$ cat config.mk
export PLATFORM = asap7
export DESIGN_NAME = stream_cache_read_gate_flat
export DESIGN_NICKNAME = d
export VERILOG_FILES = /design/src/rtl/stream_cache_read_gate_if.sv /design/src/rtl/stream_cache_read_gate.sv /design/src/flat_wrapper.sv
export SDC_FILE = /design/constraint.sdc
export NUM_CORES = 1
export LEC_CHECK = 0
export BUFFER_PORTS_ARGS = -buffer_cell BUFx2_ASAP7_75t_R
export CORE_ASPECT_RATIO = 0.6
export CORE_UTILIZATION = 50
export CORNER = BC
export DETAILED_ROUTE_END_ITERATION = 16
export PLACE_DENSITY = 0.71
export SLEW_MARGIN = 40
export SYNTH_ARGS = -nofsm -noshare
export SYNTH_HDL_FRONTEND = slang
export SYNTH_SLANG_ARGS = --single-unit
export TNS_END_PERCENT = 5
$ cat constraint.sdc
# times in ps, capacitances in fF
create_clock -name clk -period 650 [get_ports clk]
set_clock_uncertainty 10 [all_clocks]
set_input_delay 65 -clock clk [delete_from_list [all_inputs] [get_ports clk]]
set_output_delay 65 -clock clk [all_outputs]
set_load 2 [all_outputs]
$ cat src/rtl/stream_cache_read_gate_if.sv
// Writer-token link and read-request link of the cache read gate.
// master drives tokens/req_ready; slave is the gate itself.
interface stream_cache_read_gate_if #(
  parameter int LEN_BITS  = 32,
  parameter int MAX_BURST = 4096,
  parameter int BUF_BYTES = 1 << 20
);
  localparam int OFF_W = $clog2(BUF_BYTES);
  localparam int RL_W  = $clog2(MAX_BURST) + 1;

  logic [LEN_BITS-1:0] len_data;
  logic                len_valid;
  logic                len_ready;
  logic                req_valid;
  logic                req_ready;
  logic [OFF_W-1:0]    req_offset;
  logic [RL_W-1:0]     req_len;

  modport master (
    output len_data, len_valid, req_ready,
    input  len_ready, req_valid, req_offset, req_len
  );

  modport slave (
    input  len_data, len_valid, req_ready,
    output len_ready, req_valid, req_offset, req_len
  );
endinterface

$ cat src/rtl/stream_cache_read_gate.sv
// Turns committed-byte tokens into bounded ring-buffer read requests.
// Requests never cross the ring end and are held stable until taken.
module stream_cache_read_gate #(
  parameter int LEN_BITS    = 32,
  parameter int CREDIT_BITS = 40,
  parameter int MAX_BURST   = 4096,
  parameter int BUF_BYTES   = 1 << 20
) (
  input  logic                   clk,
  input  logic                   rst_n,
  input  logic                   flush,
  output logic [CREDIT_BITS-1:0] credit,
  stream_cache_read_gate_if.slave bus
);
  localparam int OFF_W = $clog2(BUF_BYTES);
  localparam int RL_W  = $clog2(MAX_BURST) + 1;

  localparam logic [CREDIT_BITS-1:0] LIMIT =
    {CREDIT_BITS{1'b1}} -
    CREDIT_BITS'({LEN_BITS{1'b1}});
  localparam logic [CREDIT_BITS-1:0] BURST_C =
    CREDIT_BITS'(MAX_BURST);
  localparam logic [CREDIT_BITS-1:0] BUF_C =
    CREDIT_BITS'(BUF_BYTES);

  typedef enum logic {IDLE, REQ} state_t;

  state_t                 state, state_n;
  logic [CREDIT_BITS-1:0] credit_q, credit_n;
  logic [OFF_W-1:0]       offset, offset_n;
  logic [OFF_W-1:0]       roff, roff_n;
  logic [RL_W-1:0]        rlen, rlen_n;

  logic                   tok;
  logic                   hs;
  logic                   go;
  logic [CREDIT_BITS-1:0] add;
  logic [CREDIT_BITS-1:0] sub;
  logic [CREDIT_BITS-1:0] room;
  logic [CREDIT_BITS-1:0] pick;

  // Headroom check on registered credit; rst_n gates it low in reset.
  assign bus.len_ready = rst_n & (credit_q <= LIMIT);
  assign bus.req_valid = (state == REQ);
  assign bus.req_offset = roff;
  assign bus.req_len    = rlen;
  assign credit         = credit_q;

  assign tok = bus.len_valid & bus.len_ready;
  assign hs  = (state == REQ) & bus.req_ready;
  assign go  = (credit_q >= BURST_C) |
               (flush & (credit_q != '0));

  // Request size: limited by credit, burst and distance to ring end.
  always_comb begin
    room = BUF_C - CREDIT_BITS'(offset);
    pick = (credit_q < BURST_C) ? credit_q : BURST_C;
    if (room < pick) pick = room;
  end

  // Next-state, credit bookkeeping and request latching.
  always_comb begin
    state_n  = state;
    offset_n = offset;
    roff_n   = roff;
    rlen_n   = rlen;
    add      = tok ? CREDIT_BITS'(bus.len_data) : '0;
    sub      = hs ? CREDIT_BITS'(rlen) : '0;
    credit_n = credit_q + add - sub;
    unique case (state)
      IDLE: begin
        if (go) begin
          state_n = REQ;
          roff_n  = offset;
          rlen_n  = pick[RL_W-1:0];
        end
      end
      REQ: begin
        if (bus.req_ready) begin
          state_n  = IDLE;
          offset_n = offset + OFF_W'(rlen);
        end
      end
      default: state_n = IDLE;
    endcase
  end

  // State register; reset drops any pending request and all credit.
  always_ff @(posedge clk or negedge rst_n) begin
    if (!rst_n) begin
      state    <= IDLE;
      credit_q <= '0;
      offset   <= '0;
      roff     <= '0;
      rlen     <= '0;
    end else begin
      state    <= state_n;
      credit_q <= credit_n;
      offset   <= offset_n;
      roff     <= roff_n;
      rlen     <= rlen_n;
    end
  end
endmodule
$ cat src/flat_wrapper.sv
// flat-port wrapper written by rule: the top's interface ports become plain ports
module stream_cache_read_gate_flat 
#(
  parameter int LEN_BITS    = 32,
  parameter int CREDIT_BITS = 40,
  parameter int MAX_BURST   = 4096,
  parameter int BUF_BYTES   = 1 << 20
)
  (clk, rst_n, flush, credit, bus_len_data, bus_len_valid, bus_req_ready, bus_len_ready, bus_req_valid, bus_req_offset, bus_req_len);
  stream_cache_read_gate_if #(.LEN_BITS(LEN_BITS), .MAX_BURST(MAX_BURST), .BUF_BYTES(BUF_BYTES)) bus_i ();
  input  logic clk;
  input  logic rst_n;
  input  logic flush;
  output logic [CREDIT_BITS-1:0] credit;
  input wire logic [$bits(bus_i.len_data)-1:0] bus_len_data;
  input wire logic [$bits(bus_i.len_valid)-1:0] bus_len_valid;
  input wire logic [$bits(bus_i.req_ready)-1:0] bus_req_ready;
  output wire logic [$bits(bus_i.len_ready)-1:0] bus_len_ready;
  output wire logic [$bits(bus_i.req_valid)-1:0] bus_req_valid;
  output wire logic [$bits(bus_i.req_offset)-1:0] bus_req_offset;
  output wire logic [$bits(bus_i.req_len)-1:0] bus_req_len;
  assign bus_i.len_data = bus_len_data;
  assign bus_i.len_valid = bus_len_valid;
  assign bus_i.req_ready = bus_req_ready;
  assign bus_len_ready = bus_i.len_ready;
  assign bus_req_valid = bus_i.req_valid;
  assign bus_req_offset = bus_i.req_offset;
  assign bus_req_len = bus_i.req_len;
  stream_cache_read_gate #(.LEN_BITS(LEN_BITS), .CREDIT_BITS(CREDIT_BITS), .MAX_BURST(MAX_BURST), .BUF_BYTES(BUF_BYTES)) u_core (.clk(clk), .rst_n(rst_n), .flush(flush), .credit(credit), .bus(bus_i));
endmodule
# Yosys cells after proc, flatten, opt, wreduce, memory -nomap -nowiden
# Cells that the tools add are included.
[totals]
romBits = 0
mem_count = 0
latch_bits = 0
out_inout_bits = 75
register_bits = 94
input_bits = 37
ramBits = 0
[classes]
shifts = 0
bitwise = 6
n_eq_ne = 0
n_div = 0
n_mux = 7
magnitude_cmp = 4
n_addsub = 4
multipliers = 0
n_reduce_logical = 3
[op_table]
columns = ["cell", "n"]
rows = [
  ["40-bit adder", 1],
  ["40-bit by 13-bit >= comparator with 1-bit output, second input constant", 1],
  ["40-bit <= comparator, second input constant", 1],
  ["40-bit by 13-bit < comparator with 1-bit output, second input constant", 1],
  ["40-bit < comparator", 1],
  ["40-bit two-way mux", 1],
  ["40-bit nonzero test", 1],
  ["40-bit subtractor", 1],
  ["32-bit two-way mux", 1],
  ["13-bit two-way mux", 2],
  ["21-bit by 20-bit subtractor with 22-bit output, first input constant", 1],
  ["20-bit by 13-bit adder with 20-bit output", 1],
  ["1-bit bitwise AND", 4],
  ["2-bit AND reduction", 2],
  ["1-bit two-way mux", 2],
  ["1-bit case mux with 2 select lines", 1],
  ["1-bit NOT", 1],
  ["1-bit bitwise OR", 1],
]

# Logic depth before layout (Yosys ltp)
# Gate-level depths: netlist of run 1.
[depth]
word_depth = 6
ltp_mapped = 23
ltp_nobuf = 19

# Least setup slack after synthesis of run 1
# No wires, ideal clock.
[synth_timing]
path_kind = "flip-flop to flip-flop"
start = "register u_core.credit_q[15] (netlist: u_core.credit[15])"
end = "register u_core.credit_q[38] (netlist: u_core.credit[38])"
setup_time_ps = 14.7
n_path_buf = 4
path_stages_with_launch = 24
path_slack_ps = 36.6
required_time_ps = 625.3
arrival_time_ps = 588.8
path_cell_list = "DFFASRHQNx1 > AND4x1 > AND5x2 > AND2x4 > AO21x1 > BUFx3 > BUFx2 > BUFx2 > BUFx2 > AND3x1 > FAx1 > FAx1 > INVx1 > MAJx2 > AO21x1 > AO221x1 > OR3x1 > AO221x1 > AO31x2 > OAI21x1 > AO31x2 > AOI21x1 > OA222x2 > XNOR2x2"
[synth_between]
elab_chain_len = 6
[synth_lines]
columns = ["element", "line", "text"]
rows = [
  ["start: declaration", "stream_cache_read_gate.sv:29", "logic [CREDIT_BITS-1:0] credit_q, credit_n;"],
  ["start signal: assignment", "stream_cache_read_gate.sv:98", "credit_q <= credit_n;"],
  ["40-bit <= comparator", "stream_cache_read_gate.sv:43", "assign bus.len_ready = rst_n & (credit_q <= LIMIT);"],
  ["1-bit bitwise AND", "stream_cache_read_gate.sv:43", ""],
  ["1-bit bitwise AND", "stream_cache_read_gate.sv:49", "assign tok = bus.len_valid & bus.len_ready;"],
  ["32-bit two-way mux", "stream_cache_read_gate.sv:67", "add = tok ? CREDIT_BITS'(bus.len_data) : '0;"],
  ["40-bit adder (*)", "stream_cache_read_gate.sv:69", "credit_n = credit_q + add - sub;"],
  ["40-bit subtractor (*)", "stream_cache_read_gate.sv:69", ""],
  ["net u_core.credit_n[38]", "stream_cache_read_gate.sv:29", ""],
]
# Mark *: on every way through the listed nets, which the timed path passes. The rest lies on a longest branch.
# A chain may end at the register's enable or synchronous reset.

# Worst setup path after layout of run 1
# Same ends and word-level chain as after synthesis.

==> results of run 1 <==
logic make-up after synthesis:
kind of cell             Yosys count
AO/OA/AOI/OAI                    347
AND/OR/NAND/NOR                  345
buffers and inverters            182
XOR/XNOR                         112
flip-flops                        94
adder cells (fa/ha/maj)           43
other                              1
report_power, final:
group	switching (mW)	leakage, nW	internal [mW]
logic	0.957	77.2	1.12
registers	0.164	11.2	0.400
clock network	0.0890	1.93	0.0759
flip-flops by register name, indices dropped and copies added, names as in the netlist:
signal                 count
u_core.credit             40
u_core.bus.req_offset     20
u_core.offset             20
u_core.bus.req_len        13
u_core.bus.req_valid       1
through the flow:
step	util, %	std cells
floorplan	-	1217
global placement	54.9	1367
detailed placement	54.9	1367
CTS	55.7	1382
global route	55.9	1384
finish	55.9	1384
final cells by class:
| type | instances | area [um^2] |
|---|---|---|
| clock buffers | 10 | 1.75 |
| clock inverters | 5 | 0.729 |
| tie cells | 94 | 4.11 |
| multi-input cells | 847 | 99.4 |
| fillers | 1522 | 125 |
| flip-flops and latches | 94 | 35.6 |
| repair buffers | 120 | 9.30 |
| inverters | 118 | 5.16 |
| well taps | 96 | 2.80 |
cell usage after synthesis, types with 4 or more instances:
| master | instances |
|---|---|
| BUFx3 | 6 |
| AO21x1 | 93 |
| NAND3x1 | 6 |
| AO221x1 | 22 |
| NOR2x1 | 21 |
| DFFASRHQNx1 | 94 |
| FAx1 | 16 |
| AOI211x1 | 7 |
| AO32x1 | 19 |
| AND4x1 | 31 |
| AOI22x1 | 4 |
| OR2x2 | 19 |
| MAJx2 | 27 |
| AOI21x1 | 30 |
| OA21x2 | 70 |
| NAND2x1 | 69 |
| BUFx2 | 55 |
| XNOR2x2 | 84 |
| OA31x2 | 8 |
| AND3x1 | 80 |
| AO22x1 | 5 |
| OA211x2 | 23 |
| INVx1 | 118 |
| OAI21x1 | 29 |
| OR4x1 | 25 |
| XOR2x2 | 28 |
| AO211x2 | 5 |
| OR5x1 | 4 |
| AND2x2 | 49 |
| OR3x1 | 30 |
| AO31x2 | 22 |
| AND5x1 | 6 |
| OA22x2 | 4 |
per-layer routing:
layer	GRT usage, %	up-vias
M1	-	4195
M5	2.28	0
M4	4.82	97
M7	0	-
M3	18.7	1001
M6	0	0
M2	32.1	6460
how the worst max path moves through the flow:
stage                                 start                end  slack, ps  cells after the start
after global placement    u_core.credit[15]  u_core.credit[38]         66                     19
after detailed placement  u_core.credit[15]  u_core.credit[36]         53                     19
final                     u_core.credit[15]  u_core.credit[38]         43                     19
after floorplan           u_core.credit[15]  u_core.credit[38]         37                     23
after global routing       u_core.credit[6]  u_core.credit[38]         30                     19
after CTS                 u_core.credit[15]  u_core.credit[36]         53                     19
==> results.sh, run 1 <==
export IMPL_outcome="complete, no violations"
export IMPL_yosysWarningCount=1
export IMPL_ir_drop_mv=4.82
export IMPL_final_common_cell="INVx1"
export IMPL_min_period_ps=607
export IMPL_hold_ws_ps=2.54
export IMPL_ctsHoldBuffers=0
export IMPL_first_pass_iters=4
export IMPL_synth_compound_area_share_pct=29.2
export IMPL_r2r_start="u_core.credit[15]"
export IMPL_core_rowCount=48
export IMPL_synth_fa_ha_area_share_pct=4.69
export IMPL_crit_arrival_ps=629
export IMPL_worst_pin_slew_ps=195
export IMPL_yosysSeqAreaShare_pct=24.5
export IMPL_power_mw=2.81
export IMPL_cts_sinks=94
export IMPL_dpl_hpwl_mm=2.77
export IMPL_ys_async_sr_fraction_pct=100
export IMPL_setup_viol=0
export IMPL_hp_class="input pin to async pin"
export IMPL_routedWlPerCell_um=2.59
export IMPL_post_cts_resized=0
export IMPL_gr_total_overflow=0
export IMPL_gr_usage_all_layers_pct=11.7
export IMPL_postLayoutCellArea_um2=159
export IMPL_postCtsSetupBuffers=0
export IMPL_nets=1337
export IMPL_synth_comb_area_leader="compound AO/OA/AOI/OAI gates"
export IMPL_period_share_pct=93.5
export IMPL_core_um2=284
export IMPL_drc=0
export IMPL_fmax_mhz=1650
export IMPL_mostFrequentLayoutCells="INVx1 (118), BUFx2 (110), DFFASRHQNx1 (94), TIEHIx1 (94), AO21x1 (92)"
export IMPL_routed_wl_mm=3.59
export IMPL_rr_worst_depth=19
export IMPL_yosys_area_share_xor_xnor_pct=12.4
export IMPL_slowest_delay_ps=60
export IMPL_clockBufferDepth=2
export IMPL_dr_wl_m3_mm=1.44
export IMPL_ios=112
export IMPL_grt_pass1_vias=9834
export IMPL_start_util_pct=51.1
export IMPL_yosys_area_top_type="DFFASRHQNx1"
export IMPL_cts_tree="built"
export IMPL_leakagePower_nw=90.4
export IMPL_pre_cts_ws_ps=53.2
export IMPL_hold_violations=0
export IMPL_via_per_inst=8.49
export IMPL_dieArea_um2=365
export IMPL_grt_pass1_wl_mm=5.40
export IMPL_reg2reg_to="u_core.credit[38]"
export IMPL_worst_setup_path_end_kind="register"
export IMPL_p_per_area_mw_per_mm2=17700
export IMPL_crit_family="compound AO/OA/AOI/OAI gates"
export IMPL_crit_type="register to register"
export IMPL_cts_buffers=9
export IMPL_ys_ff_latch=94
export IMPL_htree_levels=3
export IMPL_synth_area_um2=145
export IMPL_crit_fanout=17
export IMPL_drtIter0Drc=463
export IMPL_synth_simple_gate_area_share_pct=22.2
export IMPL_post_synth_cell_area_avg_um2=0.129
export IMPL_clk_latency_ps=46
export IMPL_placed_cell_area_um2=156
export IMPL_final_max_slew_violation_count=0
export IMPL_synth_ff_type="DFFASRHQNx1"
export IMPL_root_buffer="BUFx8"
export IMPL_ff2ff_setup_slack_ps=43
export IMPL_highest_layer="M5"
export IMPL_antenna_left=0
export IMPL_die_h_um=15.2
export IMPL_port_buffers=111
export IMPL_max_cap_violations=0
export IMPL_critPathLaunchType="register"
export IMPL_routed_via_count=11800
export IMPL_rsz0062_at_grt="no"
export IMPL_cp_required_ps=671
export IMPL_slew_headroom_pct=39.0
export IMPL_grt_max_degree=63
export IMPL_syn2layout_area_growth_pct=9.43
export IMPL_gp_congestion=0.597
export IMPL_setup_ws_ps=42.5
export IMPL_dieWidth_um=24.0
export IMPL_layout_drive_gt1_share_pct=37.3
export IMPL_cts_clk_slew_worst_paths_ps=16
export IMPL_wl_m2_mm=1.48
export IMPL_synth_cells=1124
export IMPL_slowest_stage="FAx1"
export IMPL_critPathBufInv=1
export IMPL_synth_area_leaders="DFFASRHQNx1 (25%), XNOR2x2 (9.3%), AO21x1 (5.6%)"
export IMPL_synth_cell_types=43
export IMPL_fin_setup_tns_ps=0
export IMPL_wl_m4_um=582
export IMPL_synth_top_area_share_pct=24.5
export IMPL_n_antenna_cell=0
export IMPL_worstPathCellList="AND4x1 -> AND5x2 -> AND2x4 -> AO21x2 -> AND3x1 -> FAx1 -> FAx1 -> INVx1 -> MAJx2 -> AO21x1 -> AO221x1 -> OR3x1 -> AO221x1 -> AO31x2 -> OAI21x1 -> AO31x2 -> AOI21x1 -> OA222x2 -> XNOR2x2"
(Power assumes the default switching activity.)
==> run 2: changes to the inputs <==
REMOVE_ABC_BUFFERS = 1   (was not set)
SLEW_MARGIN = 5   (was 40)
==> run 2 against run 1 <==
Against the previous run: maximum frequency up 0.39%; worst hold slack gained 10 ps; critical path depth up 1; critical endpoint is now u_core.credit[36]; worst setup slack better by 2.3 ps.
==> results.sh, run 2 (synthesized netlist as in run 1, its figures left out) <==
export IMPL_htree_levels=3
export IMPL_crit_type="register to register"
export IMPL_slowest_delay_ps=56
export IMPL_dieArea_um2=365
export IMPL_first_pass_iters=4
export IMPL_critPathLaunchType="register"
export IMPL_antenna_left=0
export IMPL_routed_via_count=11800
export IMPL_core_rowCount=48
export IMPL_root_buffer="BUFx8"
export IMPL_gp_congestion=0.598
export IMPL_worst_setup_path_end_kind="register"
export IMPL_syn2layout_area_growth_pct=9.32
export IMPL_routedWlPerCell_um=2.61
export IMPL_max_cap_violations=0
export IMPL_cp_required_ps=681
export IMPL_postCtsSetupBuffers=0
export IMPL_drc=0
export IMPL_setup_viol=0
export IMPL_ir_drop_mv=5.32
export IMPL_critPathBufInv=3
export IMPL_rsz0062_at_grt="no"
export IMPL_cts_clk_slew_worst_paths_ps=17
export IMPL_cts_tree="built"
export IMPL_post_cts_resized=0
export IMPL_ctsHoldBuffers=0
export IMPL_worstPathCellList="AND4x1 -> AND5x2 -> AND2x4 -> AO21x2 -> BUFx6f -> AND3x1 -> INVx1 -> FAx1 -> INVx1 -> MAJx2 -> AO21x1 -> AO221x1 -> OR3x1 -> AO221x1 -> AO31x2 -> OAI21x1 -> AO31x2 -> AOI21x1 -> AND2x2 -> OR4x1"
export IMPL_grt_pass1_wl_mm=5.46
export IMPL_hold_violations=0
export IMPL_leakagePower_nw=89.8
export IMPL_drtIter0Drc=315
export IMPL_fmax_mhz=1650
export IMPL_dpl_hpwl_mm=2.78
export IMPL_port_buffers=111
export IMPL_crit_arrival_ps=636
export IMPL_start_util_pct=51.1
export IMPL_dieWidth_um=24.0
export IMPL_core_um2=284
export IMPL_slowest_stage="DFFASRHQNx1"
export IMPL_hp_class="input pin to async pin"
export IMPL_via_per_inst=8.55
export IMPL_crit_fanout=61
export IMPL_final_core_util_pct=55.9
export IMPL_n_antenna_cell=0
export IMPL_mostFrequentLayoutCells="INVx1 (118), BUFx2 (110), DFFASRHQNx1 (94), TIEHIx1 (94), AO21x1 (92)"
export IMPL_outcome="complete, no violations"
export IMPL_gr_usage_all_layers_pct=11.8
export IMPL_grt_pass1_vias=10000
export IMPL_clockBufferDepth=2
export IMPL_crit_family="simple AND/OR/NAND/NOR gates"
export IMPL_final_max_slew_violation_count=0
export IMPL_p_per_area_mw_per_mm2=17600
export IMPL_slew_headroom_pct=29.9
export IMPL_layout_drive_gt1_share_pct=37.2
export IMPL_period_share_pct=93.1
export IMPL_power_mw=2.80
export IMPL_cts_sinks=94
export IMPL_final_common_cell="INVx1"
export IMPL_largest_reg_flops=40
export IMPL_nets=1333
export IMPL_clk_latency_ps=48
export IMPL_die_h_um=15.2
export IMPL_gr_total_overflow=0
export IMPL_grt_max_degree=73
export IMPL_min_period_ps=605
export IMPL_worst_pin_slew_ps=224
export IMPL_ios=112
export IMPL_cts_buffers=9
export IMPL_routed_wl_mm=3.61
-- run 2: cell count changes in the layout (fill, tap and decap cells not counted), sizes merged --
cell	previous run	this run
CKINVDC	1	3
BUF	130	125
-- run 2: final timing paths --
| kind | from | endpoint | slack (ps) | depth (start not counted) |
|---|---|---|---|---|
| max | u_core.credit[15] | u_core.credit[36] | 45 | 20 |
| min | rst_n | u_core.offset[1] | 13 | 2 |
| max reg2reg | u_core.credit[15] | u_core.credit[36] | 45 | 20 |
| min reg2reg | u_core.bus.req_len[11] | u_core.bus.req_len[11] | 34 | 1 |
| max in group asynchronous | rst_n | u_core.bus.req_offset[12] | 515 | 3 |
| min in group clk | bus_req_ready | u_core.bus.req_valid | 27 | 2 |
-- run 2: through the flow --
stage / cells / setup slack (ps) / cell area, um^2 / TNS, ps / hold slack, ps
after CTS: 1381 / 60.3 / 159 / 0 / 19.4
after global routing: 1381 / 36.3 / 159 / 0 / 13.3
after detailed placement: 1365 / 64.0 / 156 / 0 / 33.2
after floorplan: 1153 / -65.2 / 144 / -692 / 31.9
after global placement: 1365 / 74.5 / 156 / 0 / 33.7
final: 1381 / 44.9 / 159 / 0 / 12.7
-- run 2: area by class of cell --
type | count | area [um^2]
fill | 1507 | 125
multi-input combinational | 847 | 99.4
sequential | 94 | 35.6
timing repair buffer | 116 | 8.66
inverter | 118 | 5.16
tie | 94 | 4.11
tap | 96 | 2.80
clock buffer | 9 | 1.57
clock inverter | 7 | 1.39
-- run 2: metal layers --
layer  vias to the layer above  track usage, %  routed length (um)
M1                        4187               -                   -
M2                        6458            31.4                1480
M3                        1031            19.7                1470
M4                         125            4.81                 567
M5                           4            2.15                  88
M6                           2               0                   0
M7                           -               0                   1
-- run 2: power by group --
part	switching, mW	internal, mW
logic	0.956	1.12
clock network	0.0963	0.0722
registers	0.161	0.400
-- run 2: worst reg2reg max path, delay by kind of cell (launching register included) --
family	cells	stage delay (ps)
AND/OR/NAND/NOR	7	236
flip-flops	1	56
buffers and inverters	3	57
adder cells (fa/ha/maj)	2	45
AO/OA/AOI/OAI	8	196
==> run 3: changes to the inputs <==
CTS_BUF_LIST = BUFx4_ASAP7_75t_R   (was not set)
==> run 3 against run 2 <==
Against the previous run: critical path depth unchanged; cell area shrank 0.41%; count of clock-buffer cells in the layout did not move; first-iteration DRC count grew 5.1%; sequential cell count unchanged; core utilization is 0.23 points lower; total power shrank 1.2%; worst hold slack got worse by 8.5 ps; critical path type unchanged.
==> results.sh, run 3 (synthesized netlist as in run 1, its figures left out) <==
export IMPL_crit_arrival_ps=628
export IMPL_core_rowCount=48
export IMPL_cts_clk_slew_worst_paths_ps=24
export IMPL_post_cts_resized=0
export IMPL_antenna_left=0
export IMPL_cts_buffers=9
export IMPL_final_common_cell="INVx1"
export IMPL_pre_cts_ws_ps=64.0
export IMPL_grt_util_m2_pct=31.6
export IMPL_n_antenna_cell=0
export IMPL_max_cap_violations=0
export IMPL_rr_worst_depth=20
export IMPL_worstPathCellList="AND4x1 -> AND5x2 -> AND2x4 -> AO21x2 -> BUFx6f -> AND3x1 -> INVx1 -> FAx1 -> INVx1 -> MAJx2 -> AO21x1 -> AO221x1 -> OR3x1 -> AO221x1 -> AO31x2 -> OAI21x1 -> AO31x2 -> AOI21x1 -> OA222x2 -> XNOR2x2"
export IMPL_dp_cells=1365
export IMPL_fin_setup_tns_ps=0
export IMPL_cts_tree="built"
export IMPL_gr_usage_all_layers_pct=11.8
export IMPL_drtIter0Drc=331
export IMPL_clockBufferDepth=2
export IMPL_sw_frac_of_total_pct=43.7
export IMPL_multi_input_area_um2=99.4
export IMPL_register_area_um2=35.6
export IMPL_hold_violations=0
export IMPL_critPathLaunchType="register"
export IMPL_final_core_util_pct=55.6
export IMPL_htree_levels=3
export IMPL_syn2layout_area_growth_pct=8.87
export IMPL_port_buffers=111
export IMPL_dpl_hpwl_mm=2.78
export IMPL_ir_drop_mv=4.66
export IMPL_reg2reg_to="u_core.credit[38]"
export IMPL_slowest_delay_ps=58
export IMPL_top_usage_layer="M2"
export IMPL_p_int_mw=1.56
export IMPL_grt_max_degree=73
export IMPL_grt_pass1_wl_mm=5.46
export IMPL_cp_required_ps=681
export IMPL_critPathBufInv=3
export IMPL_fillers=1515
export IMPL_routed_wl_mm=3.59
export IMPL_p_seq_share_pct=20.2
export IMPL_p_clk_share_pct=4.9
export IMPL_worst_pin_slew_ps=224
export IMPL_period_share_pct=91.8
export IMPL_path_depth=20
export IMPL_final_max_slew_violation_count=0
export IMPL_hp_class="input pin to async pin"
export IMPL_ios=112
export IMPL_hold_ws_ps=4.24
export IMPL_largest_reg_flops=40
export IMPL_global_route_usage_m3_pct=19.6
export IMPL_first_pass_iters=4
export IMPL_slew_headroom_pct=30.0
export IMPL_core_um2=284
export IMPL_via_per_inst=8.52
export IMPL_mostFrequentLayoutCells="INVx1 (118), BUFx2 (110), DFFASRHQNx1 (94), TIEHIx1 (94), AO21x1 (92)"
export IMPL_grt_pass1_vias=10000
export IMPL_fmax_mhz=1680
export IMPL_ctsHoldBuffers=0
export IMPL_root_buffer="BUFx4"
export IMPL_outcome="complete, no violations"
export IMPL_drc=0
export IMPL_gp_congestion=0.598
export IMPL_p_per_area_mw_per_mm2=17500
export IMPL_routed_via_count=11800
export IMPL_slowest_stage="DFFASRHQNx1"
export IMPL_setup_ws_ps=53.3
export IMPL_crit_family="compound AO/OA/AOI/OAI gates"
export IMPL_clk_latency_ps=55
export IMPL_layout_drive_gt1_share_pct=37.2
export IMPL_crit_fanout=61
export IMPL_worst_setup_path_end_kind="register"
export IMPL_ff2ff_setup_slack_ps=53
export IMPL_comb_power_share_pct=74.9
export IMPL_use_m4_pct=4.49
export IMPL_dieArea_um2=365
export IMPL_rsz0062_at_grt="no"
export IMPL_gr_total_overflow=0
export IMPL_setup_viol=0
export IMPL_dieWidth_um=24.0
export IMPL_leakagePower_nw=89.1
export IMPL_routedWlPerCell_um=2.60
export IMPL_crit_type="register to register"
export IMPL_fin_cells=1381
export IMPL_die_h_um=15.2
export IMPL_start_util_pct=51.1
export IMPL_p_switching_mw=1.21
export IMPL_cts_sinks=94
export IMPL_nets=1333
export IMPL_r2r_start="u_core.credit[15]"
export IMPL_postCtsSetupBuffers=0
export IMPL_min_period_ps=597
[run 3: cell count changes in the layout (fill, tap and decap cells not counted)]
cell	before	now
BUFx8	9	0
BUFx4	0	9
[run 3: how the worst max path moves through the flow]
stage                                  from           endpoint  slack (ps)
after global routing      u_core.credit[15]  u_core.credit[36]          38
after detailed placement  u_core.credit[15]  u_core.credit[38]          64
after floorplan           u_core.credit[24]  u_core.credit[38]         -65
final                     u_core.credit[15]  u_core.credit[38]          53
after global placement    u_core.credit[15]  u_core.credit[38]          75
after CTS                 u_core.credit[15]  u_core.credit[38]          60
[run 3: metrics by stage]
stage / cell area [um^2] / total power, mW
floorplan: 144 / 2.32
global placement: 156 / 2.61
detailed placement: 156 / 2.62
CTS: 158 / 2.75
global route: 158 / 2.86
finish: 158 / 2.77
[run 3: layout make-up]
type	instances	share of cell area (%)
timing repair buffer	116	5.48
clock inverter	7	0.876
sequential	94	22.5
tie	94	2.60
inverter	118	3.26
multi-input combinational	847	62.9
tap	96	1.77
clock buffer	9	0.581
[run 3: routing by layer]
layer | routed length, um | part of all wire [%] | vias up
M1 | - | - | 4187
M2 | 1470 | 41 | 6411
M3 | 1460 | 41 | 1059
M4 | 570 | 16 | 116
M5 | 92 | 2.6 | 0
M6 | 0 | 0 | 0
M7 | 0 | 0 | -
[run 3: power groups by stage]
| stage | Clock (mW) | Combinational, mW | Sequential (mW) |
|---|---|---|---|
| global placement | 0 | 2.04 | 0.563 |
| global route | 0.145 | 2.14 | 0.569 |
| CTS | 0.137 | 2.06 | 0.557 |
| finish | 0.135 | 2.07 | 0.560 |
| floorplan | 0 | 1.78 | 0.539 |
| detailed placement | 0 | 2.05 | 0.565 |
[run 3: worst reg2reg max path: stages (launching register included)]
cell         delay [ps]
DFFASRHQNx1          58
AND4x1               35
AND5x2               35
AND2x4               29
AO21x2               38
BUFx6f               36
AND3x1               58
INVx1                10
FAx1                 24
INVx1                12
MAJx2                21
AO21x1               18
AO221x1              27
OR3x1                24
AO221x1              23
AO31x2               17
OAI21x1              18
AO31x2               32
AOI21x1              15
OA222x2              24
XNOR2x2              20
